<file path="config.mk">
export PLATFORM = ihp-sg13g2
export DESIGN_NAME = twiddle_seq
export DESIGN_NICKNAME = d
export VERILOG_FILES = /design/src/rtl/fft_pkg.sv /design/src/rtl/twiddle_rom.sv /design/src/rtl/twiddle_seq.sv
export SDC_FILE = /design/constraint.sdc
export NUM_CORES = 1
export LEC_CHECK = 0
export BUFFER_PORTS_ARGS = -buffer_cell sg13g2_buf_2
export CORE_MARGIN = 35
export CORE_UTILIZATION = 49
export CTS_CLUSTER_DIAMETER = 200
export CTS_CLUSTER_SIZE = 4
export DETAILED_ROUTE_END_ITERATION = 8
export PLACE_DENSITY = 0.95
export SKIP_LAST_GASP = 1
export SLEW_MARGIN = 10
export SYNTH_ARGS = -nofsm -noshare
export SYNTH_HDL_FRONTEND = slang
export SYNTH_SLANG_ARGS = --single-unit
</file>
<file path="constraint.sdc">
create_clock -name clk -period 2 [get_ports clk]
set_input_delay 0.5 -clock clk [delete_from_list [all_inputs] [get_ports clk]]
set_output_delay 0.5 -clock clk [all_outputs]
set_load 0.01 [all_outputs]
</file>
<file path="src/rtl/fft_pkg.sv">
// Shared constants and types for the 8-point radix-2 FFT twiddle sequencer.
package fft_pkg;

    localparam int N_PTS   = 8;
    localparam int N_STAGE = 3;
    localparam int N_BFLY  = 4;
    // Only W8^0..W8^3 occur in a radix-2 DIT 8-point frame
    localparam int K_W     = $clog2(N_PTS) - 1;

    localparam logic [31:0] FP_ONE       = 32'h3F80_0000;
    localparam logic [31:0] FP_ZERO      = 32'h0000_0000;
    localparam logic [31:0] FP_RSQRT2    = 32'h3F35_04F3;
    localparam logic [31:0] FP_SIGN_MASK = 32'h8000_0000;

    typedef enum logic [1:0] {
        S_IDLE = 2'd0,
        S_RUN  = 2'd1,
        S_DONE = 2'd2
    } state_t;

endpackage

</file>
<file path="src/rtl/twiddle_rom.sv">
// Combinational W8^k lookup; inverse mode conjugates and drops the -j bypass flag.
module twiddle_rom
    import fft_pkg::*;
(
    input  logic [K_W-1:0] i_k,
    input  logic           i_inverse,
    output logic [31:0]    o_re,
    output logic [31:0]    o_im,
    output logic           o_is_mj
);

    always_comb begin
        o_re    = FP_ONE;
        o_im    = FP_ZERO;
        o_is_mj = 1'b0;
        case (i_k)
            2'd1: begin
                o_re = FP_RSQRT2;
                o_im = FP_RSQRT2 | FP_SIGN_MASK;
            end
            2'd2: begin
                o_re    = FP_ZERO;
                o_im    = FP_ONE | FP_SIGN_MASK;
                o_is_mj = 1'b1;
            end
            2'd3: begin
                o_re = FP_RSQRT2 | FP_SIGN_MASK;
                o_im = FP_RSQRT2 | FP_SIGN_MASK;
            end
            default: ;
        endcase
        // k=0 is excluded so the conjugate of +0 never becomes -0
        if (i_inverse && (i_k != '0)) begin
            o_im    = o_im ^ FP_SIGN_MASK;
            o_is_mj = 1'b0;
        end
    end

endmodule

</file>
<file path="src/rtl/twiddle_seq.sv">
// Emits the 12 butterfly twiddles of an 8-point radix-2 FFT frame, one per accepted adv.
module twiddle_seq
    import fft_pkg::*;
#(
    parameter int W = 32
) (
    input  logic         clk,
    input  logic         rst_n,
    input  logic         start,
    input  logic         inverse,
    input  logic         adv,
    output logic [W-1:0] w_re,
    output logic [W-1:0] w_im,
    output logic         is_mj,
    output logic         tw_valid,
    output logic [1:0]   stage,
    output logic [1:0]   bfly,
    output logic         busy,
    output logic         done
);

    localparam logic [1:0] LAST_STG = 2'(N_STAGE - 1);
    localparam logic [1:0] LAST_BF  = 2'(N_BFLY - 1);

    state_t         r_state;
    state_t         w_next;
    logic           w_start_acc;
    logic           w_adv_acc;
    logic           r_inv;
    logic [1:0]     r_stg;
    logic [1:0]     r_bf;
    logic [K_W-1:0] w_k;
    logic [31:0]    w_rom_re;
    logic [31:0]    w_rom_im;
    logic           w_rom_mj;

    logic [W-1:0]   r_re;
    logic [W-1:0]   r_im;
    logic           r_mj;
    logic           r_tw_valid;
    logic [1:0]     r_stage_o;
    logic [1:0]     r_bfly_o;
    logic           r_busy;
    logic           r_done;

    always_ff @(posedge clk or negedge rst_n) begin
        if (!rst_n) r_state <= S_IDLE;
        else        r_state <= w_next;
    end

    always_comb begin
        w_next      = r_state;
        w_start_acc = 1'b0;
        w_adv_acc   = 1'b0;
        case (r_state)
            S_IDLE: begin
                if (start) begin
                    w_start_acc = 1'b1;
                    w_next      = S_RUN;
                end
            end
            S_RUN: begin
                if (adv) begin
                    w_adv_acc = 1'b1;
                    if ((r_stg == LAST_STG) && (r_bf == LAST_BF)) w_next = S_DONE;
                end
            end
            S_DONE:  w_next = S_IDLE;
            default: w_next = S_IDLE;
        endcase
    end

    // Stage 0 is all W8^0; stage 1 alternates W8^0/W8^2; stage 2 walks W8^0..W8^3
    always_comb begin
        case (r_stg)
            2'd0:    w_k = '0;
            2'd1:    w_k = {r_bf[0], 1'b0};
            default: w_k = r_bf;
        endcase
    end

    twiddle_rom u_rom (
        .i_k       (w_k),
        .i_inverse (r_inv),
        .o_re      (w_rom_re),
        .o_im      (w_rom_im),
        .o_is_mj   (w_rom_mj)
    );

    always_ff @(posedge clk or negedge rst_n) begin
        if (!rst_n) begin
            r_inv      <= 1'b0;
            r_stg      <= '0;
            r_bf       <= '0;
            r_re       <= '0;
            r_im       <= '0;
            r_mj       <= 1'b0;
            r_tw_valid <= 1'b0;
            r_stage_o  <= '0;
            r_bfly_o   <= '0;
            r_busy     <= 1'b0;
            r_done     <= 1'b0;
        end else begin
            r_tw_valid <= w_adv_acc;
            r_done     <= (r_state == S_DONE);
            if (r_state == S_DONE) r_busy <= 1'b0;
            if (w_start_acc) begin
                r_inv     <= inverse;
                r_stg     <= '0;
                r_bf      <= '0;
                r_stage_o <= '0;
                r_bfly_o  <= '0;
                r_busy    <= 1'b1;
            end else if (w_adv_acc) begin
                r_re      <= w_rom_re;
                r_im      <= w_rom_im;
                r_mj      <= w_rom_mj;
                r_stage_o <= r_stg;
                r_bfly_o  <= r_bf;
                if (r_bf == LAST_BF) begin
                    r_bf  <= '0;
                    r_stg <= r_stg + 2'd1;
                end else begin
                    r_bf  <= r_bf + 2'd1;
                end
            end
        end
    end

    assign w_re     = r_re;
    assign w_im     = r_im;
    assign is_mj    = r_mj;
    assign tw_valid = r_tw_valid;
    assign stage    = r_stage_o;
    assign bfly     = r_bfly_o;
    assign busy     = r_busy;
    assign done     = r_done;

endmodule

</file>
-- After elaboration in Yosys (flattened, before gate mapping)
Cells that the tools add are included.
- add/subtract/negate cells: 2
- equal/unequal tests: 11
- muxes and demuxes: 26
- bitwise logic cells: 2
- reduce and logical (&&, ||, !) cells: 12
- operators with widths (cell ; number):
    $pmux 32 s3 ; 1
    $pmux 32 s2 ; 1
    $mux 32 ; 1
    $mux 2 ; 13
    $eq 2x2->1 const B ; 5
    $mux 1 ; 8
    $pmux 2 s2 ; 2
    $reduce_bool 2->1 ; 4
    $eq 2x1->1 const B ; 3
    $ne 2x2->1 const B ; 3
    $add 2x1->2 const B ; 2
    $logic_not 2->1 ; 2
    $reduce_and 2->1 ; 2
    $reduce_and 3->1 ; 1
    $logic_and 1x1->1 ; 2
    $not 1->1 ; 2
    $reduce_or 2->1 ; 1
- bits in registers: 79
- input bits: 5
- output and inout bits: 72
- word-level logic and storage cells: 65

-- Depth between registers and ports, before layout
Gate-level depths: netlist (run 1).
- word-level depth: 7
- depth in mapped cells: 5
- gate-level depth less buffers: 3

-- Cells and area by module
A second synthesis (run 1) with hierarchy kept.
- cell total of the unflattened synthesis: 259
- area, all modules: 6119.9 um^2
- modules (own cells, without submodules) (module ; times used ; cells each ; area each (um^2) ; sequential area each (um^2)):
    twiddle_seq ; 1 ; 193 ; 5631.9 ; 3870.1
    twiddle_rom ; 1 ; 66 ; 488.1 ; 0.0

-- Least setup slack after synthesis (run 1)
No wires, ideal clock.
- path type: in2reg
- start: in adv
- end: reg r_stg[1]
- library setup time: 0.122 ns
- data arrival time: 0.943 ns
- required time: 1.878 ns
- setup slack: 0.935 ns
- cell stages on the path: 4
- path buffers: 1
- path through: nand3b_1 buf_4 nor4_2 mux2_1
- cells in the longest elaborated chain, start to end: 4
- ends and longest elaborated chain (element ; line ; source):
    start: declaration ; twiddle_seq.sv:11 ; input logic adv,
    $mux 1 ; twiddle_seq.sv:63 ; if (adv) begin
    $mux 1 ; twiddle_seq.sv:55 ; case (r_state)
    $reduce_bool 2->1 (no source line) ; n/a ;
    $reduce_and 2->1 (no source line) ; n/a ;
    end signal: assignment ; twiddle_seq.sv:122 ; r_stg <= r_stg + 2'd1;
    end: declaration ; twiddle_seq.sv:30 ; logic [1:0] r_stg;
No other way between the ends.
A chain may end at the register's enable or synchronous reset.

==> implementation parameters, run 1 <==
Parameter                              Value

STA
  Share of the cycle needed by the critical path after routing ... 0.682
  Slew @ Worst Pin ... 0.247 ns
  Top achievable clock speed ... 734 MHz
  Final critical-path required period ... 1.36 ns
  Final setup violation count ... 0
  Worst-case headroom to the max-slew limit ... 0.902
  Worst clock skew ... 0.00232 ns
  Endpoints failing hold ... 0
  Number of slew-limit violations in the final report ... 0
  RSZ-0062 raised after global routing ... no
  Pins over their fanout limit ... 0
  Total Neg Setup Slack ... 0 ns

Clock network
  Number of buffers inserted for hold repair after clock tree synthesis ... 0
  CTS root buffer ... buf_2
  Resized Gates After CTS ... 0
  Post CTS Setup Buffer Count ... 0
  Sink Count ... 22
  CTS clock-pin slew for the worst setup and hold paths ... 0.06 ns
  Clk buf depth ... 2
  Clock buffer count from CTS ... 5
  Latest clock arrival within the worst-skew pair ... 0.20 ns
  H-tree levels ... 2
  TritonCTS clock tree ... done

Outcome
  Result of the run ... finished clean

Placed design
  Count of input and output buffers ... 50
  DPL Wire Length ... 5130 um
  Gpl congestion ... 0.598
  Cell Area, Placed ... 0.00241 mm2

Pwr
  Worst supply voltage drop on vdd ... 3370 uV
  Overall power after layout ... 1670 uW
  Power per cell area ... 677 mW/mm2
  Static leakage ... 0.112 uW

Min path
  Worst Hold Class ... reg2reg
  Hold path startpoint ... w_re[23]

Synthesis
  Synthesized area per cell ... 15.0 um2
  Proportion of netlist area held by the largest area contributor ... 0.498
  Count of state elements after synthesis ... 22
  Leading post-synthesis cells by instance count ... buf_1, dfrbpq_1, nand2_1, inv_1, mux2_1
  Area fraction in compound gates after synthesis ... 0.0871
  Main combinational cell family by area after synthesis ... buffers and inverters
  Synth unique cells ... 25
  Share of synthesized area occupied by flip-flops and latches ... 0.498
  Multiplexer fraction of the synthesized cell area ... 0.0587
  Cell types occupying the most area after synthesis ... dfrbpq_1, buf_1, mux2_1
  Ys Warns ... 1
  Xor/xnor share of the synthesized area ... 0
  Leading area contributor after synthesis ... dfrbpq_1
  Flip-flop cell with the highest count after synthesis ... dfrbpq_1
  Synth Cell Area ... roughly 0.0022 mm2
  Simple-gate share of the synthesized area ... 0.124
  Syn Inst Count ... between 100 and 150
  Most common cell in the synthesized netlist ... buf_1

Critical path
  Arrival time worst endpoint ... approximately 0.86 ns
  Launching element type of the critical path ... flip-flop
  Critical path peak fanout ... 8
  Type of the worst setup path ... reg2out
  CP Cell Sequence ... buf_1, buf_1, buf_2
  Launching instance or port of the critical path ... w_re[21]
  Slowest stage cell on the critical path ... dfrbpq_1
  Data required time at the worst endpoint ... 1.50 ns
  Cell type with the highest occurrence count on the critical path ... buf_1
  Crit end category ... primary output
  Slowest stage delay, CP ... 0.22 ns
  Reg-to-reg startpoint ... r_state[1]

Die
  Overall die width ... 136 um
  Area enclosed by the die boundary ... 0.0186 mm2
  Floorplan die height ... 136 um
  Starting density of the core ... 0.540
  Number of well taps ... 0
  Std-Cell Core Area ... between 0.004 and 0.005 mm2
  I/O pin total ... 77
  Std cell rows ... 16

Global route
  Maximum number of pins on one net before global-route repair ... 9
  Wire length of the first global-routing pass ... 7600 um
  Via count of the first global-routing pass ... 899
  Gr usage total ... 0.0401
  Initial antenna violation count ... 0
  Total global routing overflow ... 0

Final layout
  Fraction of layout instances using a drive strength above 1 ... 0.337
  Area delta synth->final ... 13.8%
  Final #Nets ... 180
  Diodes inserted ... 0
  Post-route cell area ... around 0.0025 mm2

Drt
  WL per Instance ... 33.1 um
  DR iter-0 viols ... 43
  Vias per inst ... 5.07
  Count of nets left with antenna violations after detail routing ... 0
  Detailed Routing Iterations Pass 1 ... 4
  DRC violations left ... 0
  Routed wire length ... around 5800 um
  Count of vias placed by the detailed router ... 888

Job
  Maximum Capacitance Violations ... 0
-- metrics by stage --
| step | worst slack (ns) | util | instances | hold slack [ns] |
|---|---|---|---|---|
| floorplan | 0.935 | - | 169 | 0.252 |
| global placement | 0.684 | 0.601 | 168 | 0.275 |
| detailed placement | 0.612 | 0.601 | 168 | 0.281 |
| CTS | 0.625 | 0.615 | 175 | 0.299 |
| global route | 0.523 | 0.615 | 175 | 0.316 |
| finish | 0.637 | 0.615 | 175 | 0.298 |
-- worst paths after layout --
check                                 to  slack, ns  cells past startpoint
min in group asynchronous       stage[0]       0.51                      1
max in group asynchronous       w_im[23]       1.08                      3
worst max-delay path            w_re[18]       0.64                      3
worst max register to register  w_im[29]       0.95                      4
worst min register to register  w_re[23]       0.30                      2
worst min-delay path            w_re[23]       0.30                      2
-- registers in the layout, indices dropped and copies added, names as in the netlist --
register,cells
bfly,2
busy,1
done,1
is_mj,1
r_bf,2
r_inv,1
r_state,2
r_stg,2
stage,2
tw_valid,1
w_im,3
w_re,4
-- per-layer routing --
layer   wire length (um)  GRT usage
Metal5                 0          0
Metal4                89          0
Metal3              2670     0.0682
Metal2              3040     0.0950
-- area by class of cell --
class | count | area (um2)
Tie cell | 26 | 189
Clock inverter | 2 | 10.9
Timing Repair Buffer | 58 | 513
Fill cell | 200 | 1540
Sequential cell | 22 | 1080
Inverter | 8 | 43.5
Clock buffer | 5 | 45.4
Multi-Input combinational cell | 54 | 584
-- kinds of logic after synthesis --
kind of cell	after synthesis
AO/OA/AOI/OAI	18
other	1
buffers and inverters	67
flip-flops	22
multiplexers	7
AND/OR/NAND/NOR	29
-- critical path, delay by kind of cell, from the launching register on --
family                 cells  cell delay, ns
DFF                        1            0.22
buffers and inverters      3            0.45
-- placed cells by master (no fill, tap or decap) --
cell / count
dfrbpq_1: 22
or2_1: 1
inv_1: 10
a21oi_1: 4
a21o_1: 4
nor2_1: 4
tielo: 26
or2_2: 1
nor4_1: 1
a221oi_1: 1
o21ai_1: 6
buf_2: 56
nand4_1: 3
nor2b_1: 3
a22oi_1: 3
nand2_1: 9
nor4_2: 1
nand3b_1: 1
nor2b_2: 1
and2_1: 2
buf_1: 7
nand2b_1: 1
mux2_1: 7
nand3_1: 1
-- where the power goes --
group | internal [uW] | total [uW] | switching, uW
sequential | 805 | 889 | 84.2
combinational | 282 | 637 | 356
clock | 52.9 | 143 | 89.6
total | 1140 | 1670 | 529
Power figures use the tool's default switching activity.
==> run 2: changes to the inputs <==
Settings changed: CORE_UTILIZATION 49 to 41, PLACE_DENSITY 0.95 to 0.87.
Clock period 2 ns to 1.15 ns, I/O delays scaled along.
==> implementation parameters, run 2 (synthesis results as in run 1) <==
Parameter                              Value

Outcome
  Result of the run ... finished clean

Placed design
  Count of input and output buffers ... 50 (unchanged)
  DPL Wire Length ... 4940 um (-3.8%)
  Post-Place Setup Slack ... 0.141 ns (-0.470 ns)
  Number of instances in the placed design ... 170 (+1.2%)
  Gpl congestion ... 0.587 (-1.8%)

Clock network
  Clock buffer count from CTS ... 5 (unchanged)
  H-tree levels ... 2 (unchanged)
  Number of buffers inserted for hold repair after clock tree synthesis ... 0 (unchanged)
  CTS clock-pin slew for the worst setup and hold paths ... 0.04 ns (-0.02 ns)
  CTS root buffer ... buf_4
  Latest clock arrival within the worst-skew pair ... 0.19 ns (about the same)
  Sink Count ... 22 (unchanged)
  TritonCTS clock tree ... done
  Clk buf depth ... 2 (unchanged)

Final layout
  Max FFs per register ... 4 (unchanged)
  Diodes inserted ... 0 (unchanged)
  Fraction of layout instances using a drive strength above 1 ... 0.339 (+0.00184)
  Final #Nets ... 182 (+1.1%)
  Number of non-filler instances in the completed layout ... 177 (+1.1%)
  Area delta synth->final ... 15.8%
  Leading cell type in the layout, fill and taps excluded ... buf_2
  Final Core Density ... 0.508 (-0.107)
  # fillers ... 299 (+50%)
  Commonest non-fill, non-tap cells in the layout ... buf_2, tielo, dfrbpq_1, inv_1, nand2_1

STA
  Top achievable clock speed ... 951 MHz
  Total Neg Setup Slack ... 0 ns (unchanged)
  Worst-case headroom to the max-slew limit ... 0.914 (+0.0123)
  Final critical-path required period ... 1.05 ns
  Endpoints failing hold ... 0 (unchanged)
  Number of slew-limit violations in the final report ... 0 (unchanged)
  Slew @ Worst Pin ... 0.216 ns (-0.0309 ns)
  RSZ-0062 raised after global routing ... no
  Worst clock skew ... 0.00429 ns (+0.00197 ns)
  Share of the cycle needed by the critical path after routing ... 0.914
  Final setup violation count ... 0 (unchanged)
  Min Hold Slack ... 0.284 ns (-0.0138 ns)
  Final worst setup slack ... 0.0989 ns (-0.538 ns)
  Pins over their fanout limit ... 0 (unchanged)

Critical path
  Critical path peak fanout ... 8 (unchanged)
  Reg-to-reg startpoint ... r_state[1]
  Crit end category ... primary output
  Launching instance or port of the critical path ... w_re[21]
  Launching element type of the critical path ... flip-flop
  Data required time at the worst endpoint ... 0.86 ns (-0.64 ns)
  Arrival time worst endpoint ... 0.76 ns (-0.10 ns)
  Type of the worst setup path ... reg2out

Drt
  Count of nets left with antenna violations after detail routing ... 0 (unchanged)
  Vias per inst ... 4.95 (-2.4%)
  DRC violations left ... 0 (unchanged)
  WL per Instance ... 32.0 um (-3.2%)
  Routed wire length ... 5670 um (-2.1%)
  Detailed Routing Iterations Pass 1 ... 4 (unchanged)
  DR iter-0 viols ... 51 (+19%)
  Count of vias placed by the detailed router ... 877 (-1.2%)

Die
  Floorplan die height ... 143 um (+4.5%)
  Std cell rows ... 18 (+2)
  Std-Cell Core Area ... 0.00493 mm2 (+23%)
  Starting density of the core ... 0.439 (-0.101)
  Number of well taps ... 0 (unchanged)
  Overall die width ... 143 um (+4.5%)
  I/O pin total ... 77 (unchanged)
  Area enclosed by the die boundary ... 0.0204 mm2 (+9.3%)

Job
  Maximum Capacitance Violations ... 0 (unchanged)

Global route
  Total global routing overflow ... 0 (unchanged)
  Initial antenna violation count ... 0 (unchanged)
  Via count of the first global-routing pass ... 882 (-1.9%)
  Maximum number of pins on one net before global-route repair ... 9 (unchanged)
  Gr usage total ... 0.0363 (-0.00381)
  Wire length of the first global-routing pass ... 7400 um (-2.6%)

Min path
  Hold path startpoint ... inverse
  Worst Hold Class ... in2reg

Pwr
  Static leakage ... 0.163 uW (+45%)
  Worst supply voltage drop on vdd ... 8850 uV (+160%)
  Power per cell area ... 1190 mW/mm2 (+76%)
run 2: metrics by stage:
stage                     total power [uW]  area (um2)
after global routing                  3170        2510
after global placement                2670        2420
after floorplan                       2220        2350
final                                 2980        2510
after CTS                             3020        2510
after detailed placement              2700        2420
run 2: worst paths after layout:
path | slack (ns) | end | cells past startpoint
hold / removal | 0.28 | r_inv | 2
max in group asynchronous | 0.53 | is_mj | 2
min in group asynchronous | 0.33 | stage[0] | 1
hold reg to reg | 0.29 | is_mj | 2
setup reg to reg | 0.26 | r_state[1] | 4
setup / recovery | 0.1 | w_im[10] | 3
run 2: cell type report:
class                           instances  area, um2  area share
Clock buffer                            5       72.6      0.0289
Clock inverter                          2       10.9     0.00434
Inverter                                8       43.5      0.0174
Multi-Input combinational cell         54        584       0.233
Sequential cell                        22       1080       0.430
Tie cell                               26        189      0.0753
Timing Repair Buffer                   60        530       0.211
run 2: metal layers:
metal   wire [um]  track usage  up-vias
Metal5          0            0        -
Metal4         31            0        0
Metal3       2850       0.0668       10
Metal2       2790       0.0795      395
Metal1          -            -      472
run 2: power by group:
part / internal, uW / total, uW / switching, uW
Sequential: 1410 / 1560 / 150
Clock: 165 / 327 / 162
Combinational: 498 / 1100 / 603
run 2: repair_timing:
action	in CTS	in global routing
setup buffers	0	0
hold endpoints to repair	0	0
gates resized for setup	0	1
setup endpoints to repair	0	4
run 2: critical path, cell delays in order (launching register included):
cell and delay [ns]:
dfrbpq_1 0.24, buf_2 0.13, buf_1 0.10, buf_2 0.10
==> run 3: changes to the inputs <==
Settings changed: CORE_UTILIZATION 41 to 45, PLACE_DENSITY 0.87 to 0.91.
Clock period 1.15 ns to 1 ns, I/O delays scaled along.
==> implementation parameters, run 3 (synthesis results as in run 1) <==
Parameter                              Value

Pwr
  Power per cell area ... 1340 mW/mm2 (+13%)
  Overall power after layout ... 3380 uW (+13%)
  Static leakage ... 0.132 uW (-19%)
  Worst supply voltage drop on vdd ... 6270 uV (-29%)

Global route
  Global Route Metal2 Usage ... 0.0751 (-0.00442)
  Total global routing overflow ... 0 (unchanged)
  Initial antenna violation count ... 0 (unchanged)
  Via count of the first global-routing pass ... 903 (+2.4%)
  Maximum number of pins on one net before global-route repair ... 9 (unchanged)
  Global-route track usage on Metal4 ... 0 (unchanged)
  Global Route Metal3 Usage ... 0.0731 (+0.00621)
  GR peak layer ... Metal2
  Gr usage total ... 0.0371 (+0.000760)
  Wire length of the first global-routing pass ... 7450 um (+0.69%)

Die
  Area enclosed by the die boundary ... 0.0194 mm2 (-4.6%)
  Floorplan die height ... 139 um (-2.3%)
  Std-Cell Core Area ... 0.00444 mm2 (-9.9%)
  Starting density of the core ... 0.487 (+0.0484)
  I/O pin total ... 77 (unchanged)
  Overall die width ... 139 um (-2.3%)
  Std cell rows ... 17 (-1)
  Number of well taps ... 0 (unchanged)

STA
  Final setup violation count ... 0 (unchanged)
  Final critical-path required period ... between 0.9 and 1 ns
  Pins over their fanout limit ... 0 (unchanged)
  Worst-case headroom to the max-slew limit ... 0.918 (+0.00411)
  RSZ-0062 raised after global routing ... no
  Slew @ Worst Pin ... 0.206 ns (-0.0103 ns)
  Number of slew-limit violations in the final report ... 0 (unchanged)
  Endpoints failing hold ... 0 (unchanged)
  Total Neg Setup Slack ... 0 ns (unchanged)
  Worst clock skew ... 0.00484 ns (+0.000558 ns)
  Top achievable clock speed ... between 1000 and 1500 MHz
  Share of the cycle needed by the critical path after routing ... 0.922

Critical path
  Data required time at the worst endpoint ... 0.75 ns (-0.11 ns)
  Launching element type of the critical path ... flip-flop
  Critical path peak fanout ... 8 (unchanged)
  Type of the worst setup path ... reg2out
  Worst R2R Path Depth ... 6 (+2)
  Arrival time worst endpoint ... 0.67 ns (-0.09 ns)
  Crit end category ... primary output
  Internal reg-to-reg setup slack ... 0.10 ns (-0.16 ns)

Final layout
  Post-route cell area ... 0.00252 mm2 (+0.58%)
  Final Core Density ... 0.568 (+0.0593)
  # fillers ... 249 (-17%)
  Max FFs per register ... 4 (unchanged)
  Area delta synth->final ... 16.5%
  Commonest non-fill, non-tap cells in the layout ... buf_2, tielo, dfrbpq_1, inv_1, nand2_1
  Final #Nets ... 184 (+1.1%)
  Diodes inserted ... 0 (unchanged)
  Leading cell type in the layout, fill and taps excluded ... buf_2
  Number of non-filler instances in the completed layout ... 179 (+1.1%)
  Fraction of layout instances using a drive strength above 1 ... 0.358 (+0.0186)

Placed design
  DPL Wire Length ... 5070 um (+2.6%)
  Cell Area, Placed ... 0.00245 mm2 (+1.1%)
  Gpl congestion ... 0.579 (-1.4%)
  Count of input and output buffers ... 50 (unchanged)
  Number of instances in the placed design ... 170 (unchanged)

Clock network
  CTS root buffer ... buf_2
  Sink Count ... 22 (unchanged)
  CTS clock-pin slew for the worst setup and hold paths ... 0.06 ns (+0.02 ns)
  H-tree levels ... 2 (unchanged)
  Number of buffers inserted for hold repair after clock tree synthesis ... 0 (unchanged)
  Latest clock arrival within the worst-skew pair ... 0.19 ns (about the same)
  TritonCTS clock tree ... done
  Clock buffer count from CTS ... 5 (unchanged)
  Clk buf depth ... 2 (unchanged)

Drt
  Vias per inst ... 4.94 (-0.33%)
  Count of nets left with antenna violations after detail routing ... 0 (unchanged)
  WL per Instance ... 31.6 um (-1.4%)
  Count of vias placed by the detailed router ... 884 (+0.80%)
  Routed wire length ... 5660 um (-0.25%)
  Detailed Routing Iterations Pass 1 ... 4 (unchanged)
  DRC violations left ... 0 (unchanged)
  DR iter-0 viols ... 38 (-25%)

Min path
  Worst Hold Class ... in2reg
  Worst Hold Path Cells ... 2 (unchanged)

Job
  Maximum Capacitance Violations ... 0 (unchanged)

Outcome
  Result of the run ... finished clean
==> run 3: final cells by class <==
class,instances,area [um2],area share
inverters,8,43.5,0.0173
repair buffers,62,570,0.226
tie cells,26,189,0.0748
flip-flops and latches,22,1080,0.428
clock buffers,5,45.4,0.0180
multi-input cells,54,584,0.232
clock inverters,2,10.9,0.00432
==> run 3: power breakdown <==
group	internal (uW)	total (uW)	switching, uW
logic	608	1320	710
clock network	106	283	177
registers	1610	1780	166
==> run 3: layer usage <==
metal | up-vias | share of wire | wire length, um
Metal5 | - | 0 | 0
Metal4 | 0 | 0.0035 | 20
Metal3 | 4 | 0.53 | 3010
Metal2 | 406 | 0.46 | 2620
Metal1 | 474 | - | -
==> run 3: worst paths after layout <==
kind,startpoint,to
max in group asynchronous,rst_n,w_re[29]
hold reg to reg,r_stg[0],r_state[1]
min in group asynchronous,rst_n,busy
setup reg to reg,r_state[1],w_re[31]
setup / recovery,w_re[21],w_im[6]
hold / removal,inverse,r_inv
==> run 3: worst max-delay path, cell delays in order (launching register included) <==
cell and delay [ns]:
dfrbpq_2 0.21, buf_1 0.10, buf_8 0.09, buf_2 0.09
==> run 3: per-stage QoR <==
stage,worst slack (ns),hold WS [ns]
finish,0.0780,0.243
global route,0.0156,0.221
CTS,0.0303,0.236
detailed placement,0.00882,0.281
global placement,0.0697,0.269
floorplan,0.185,0.252
==> run 3: repair_timing <==
action	4_1_cts	5_1_grt
setup buffers	0	2
resized for setup	1	0
hold endpoints to repair	0	0
setup endpoints to repair	8	16
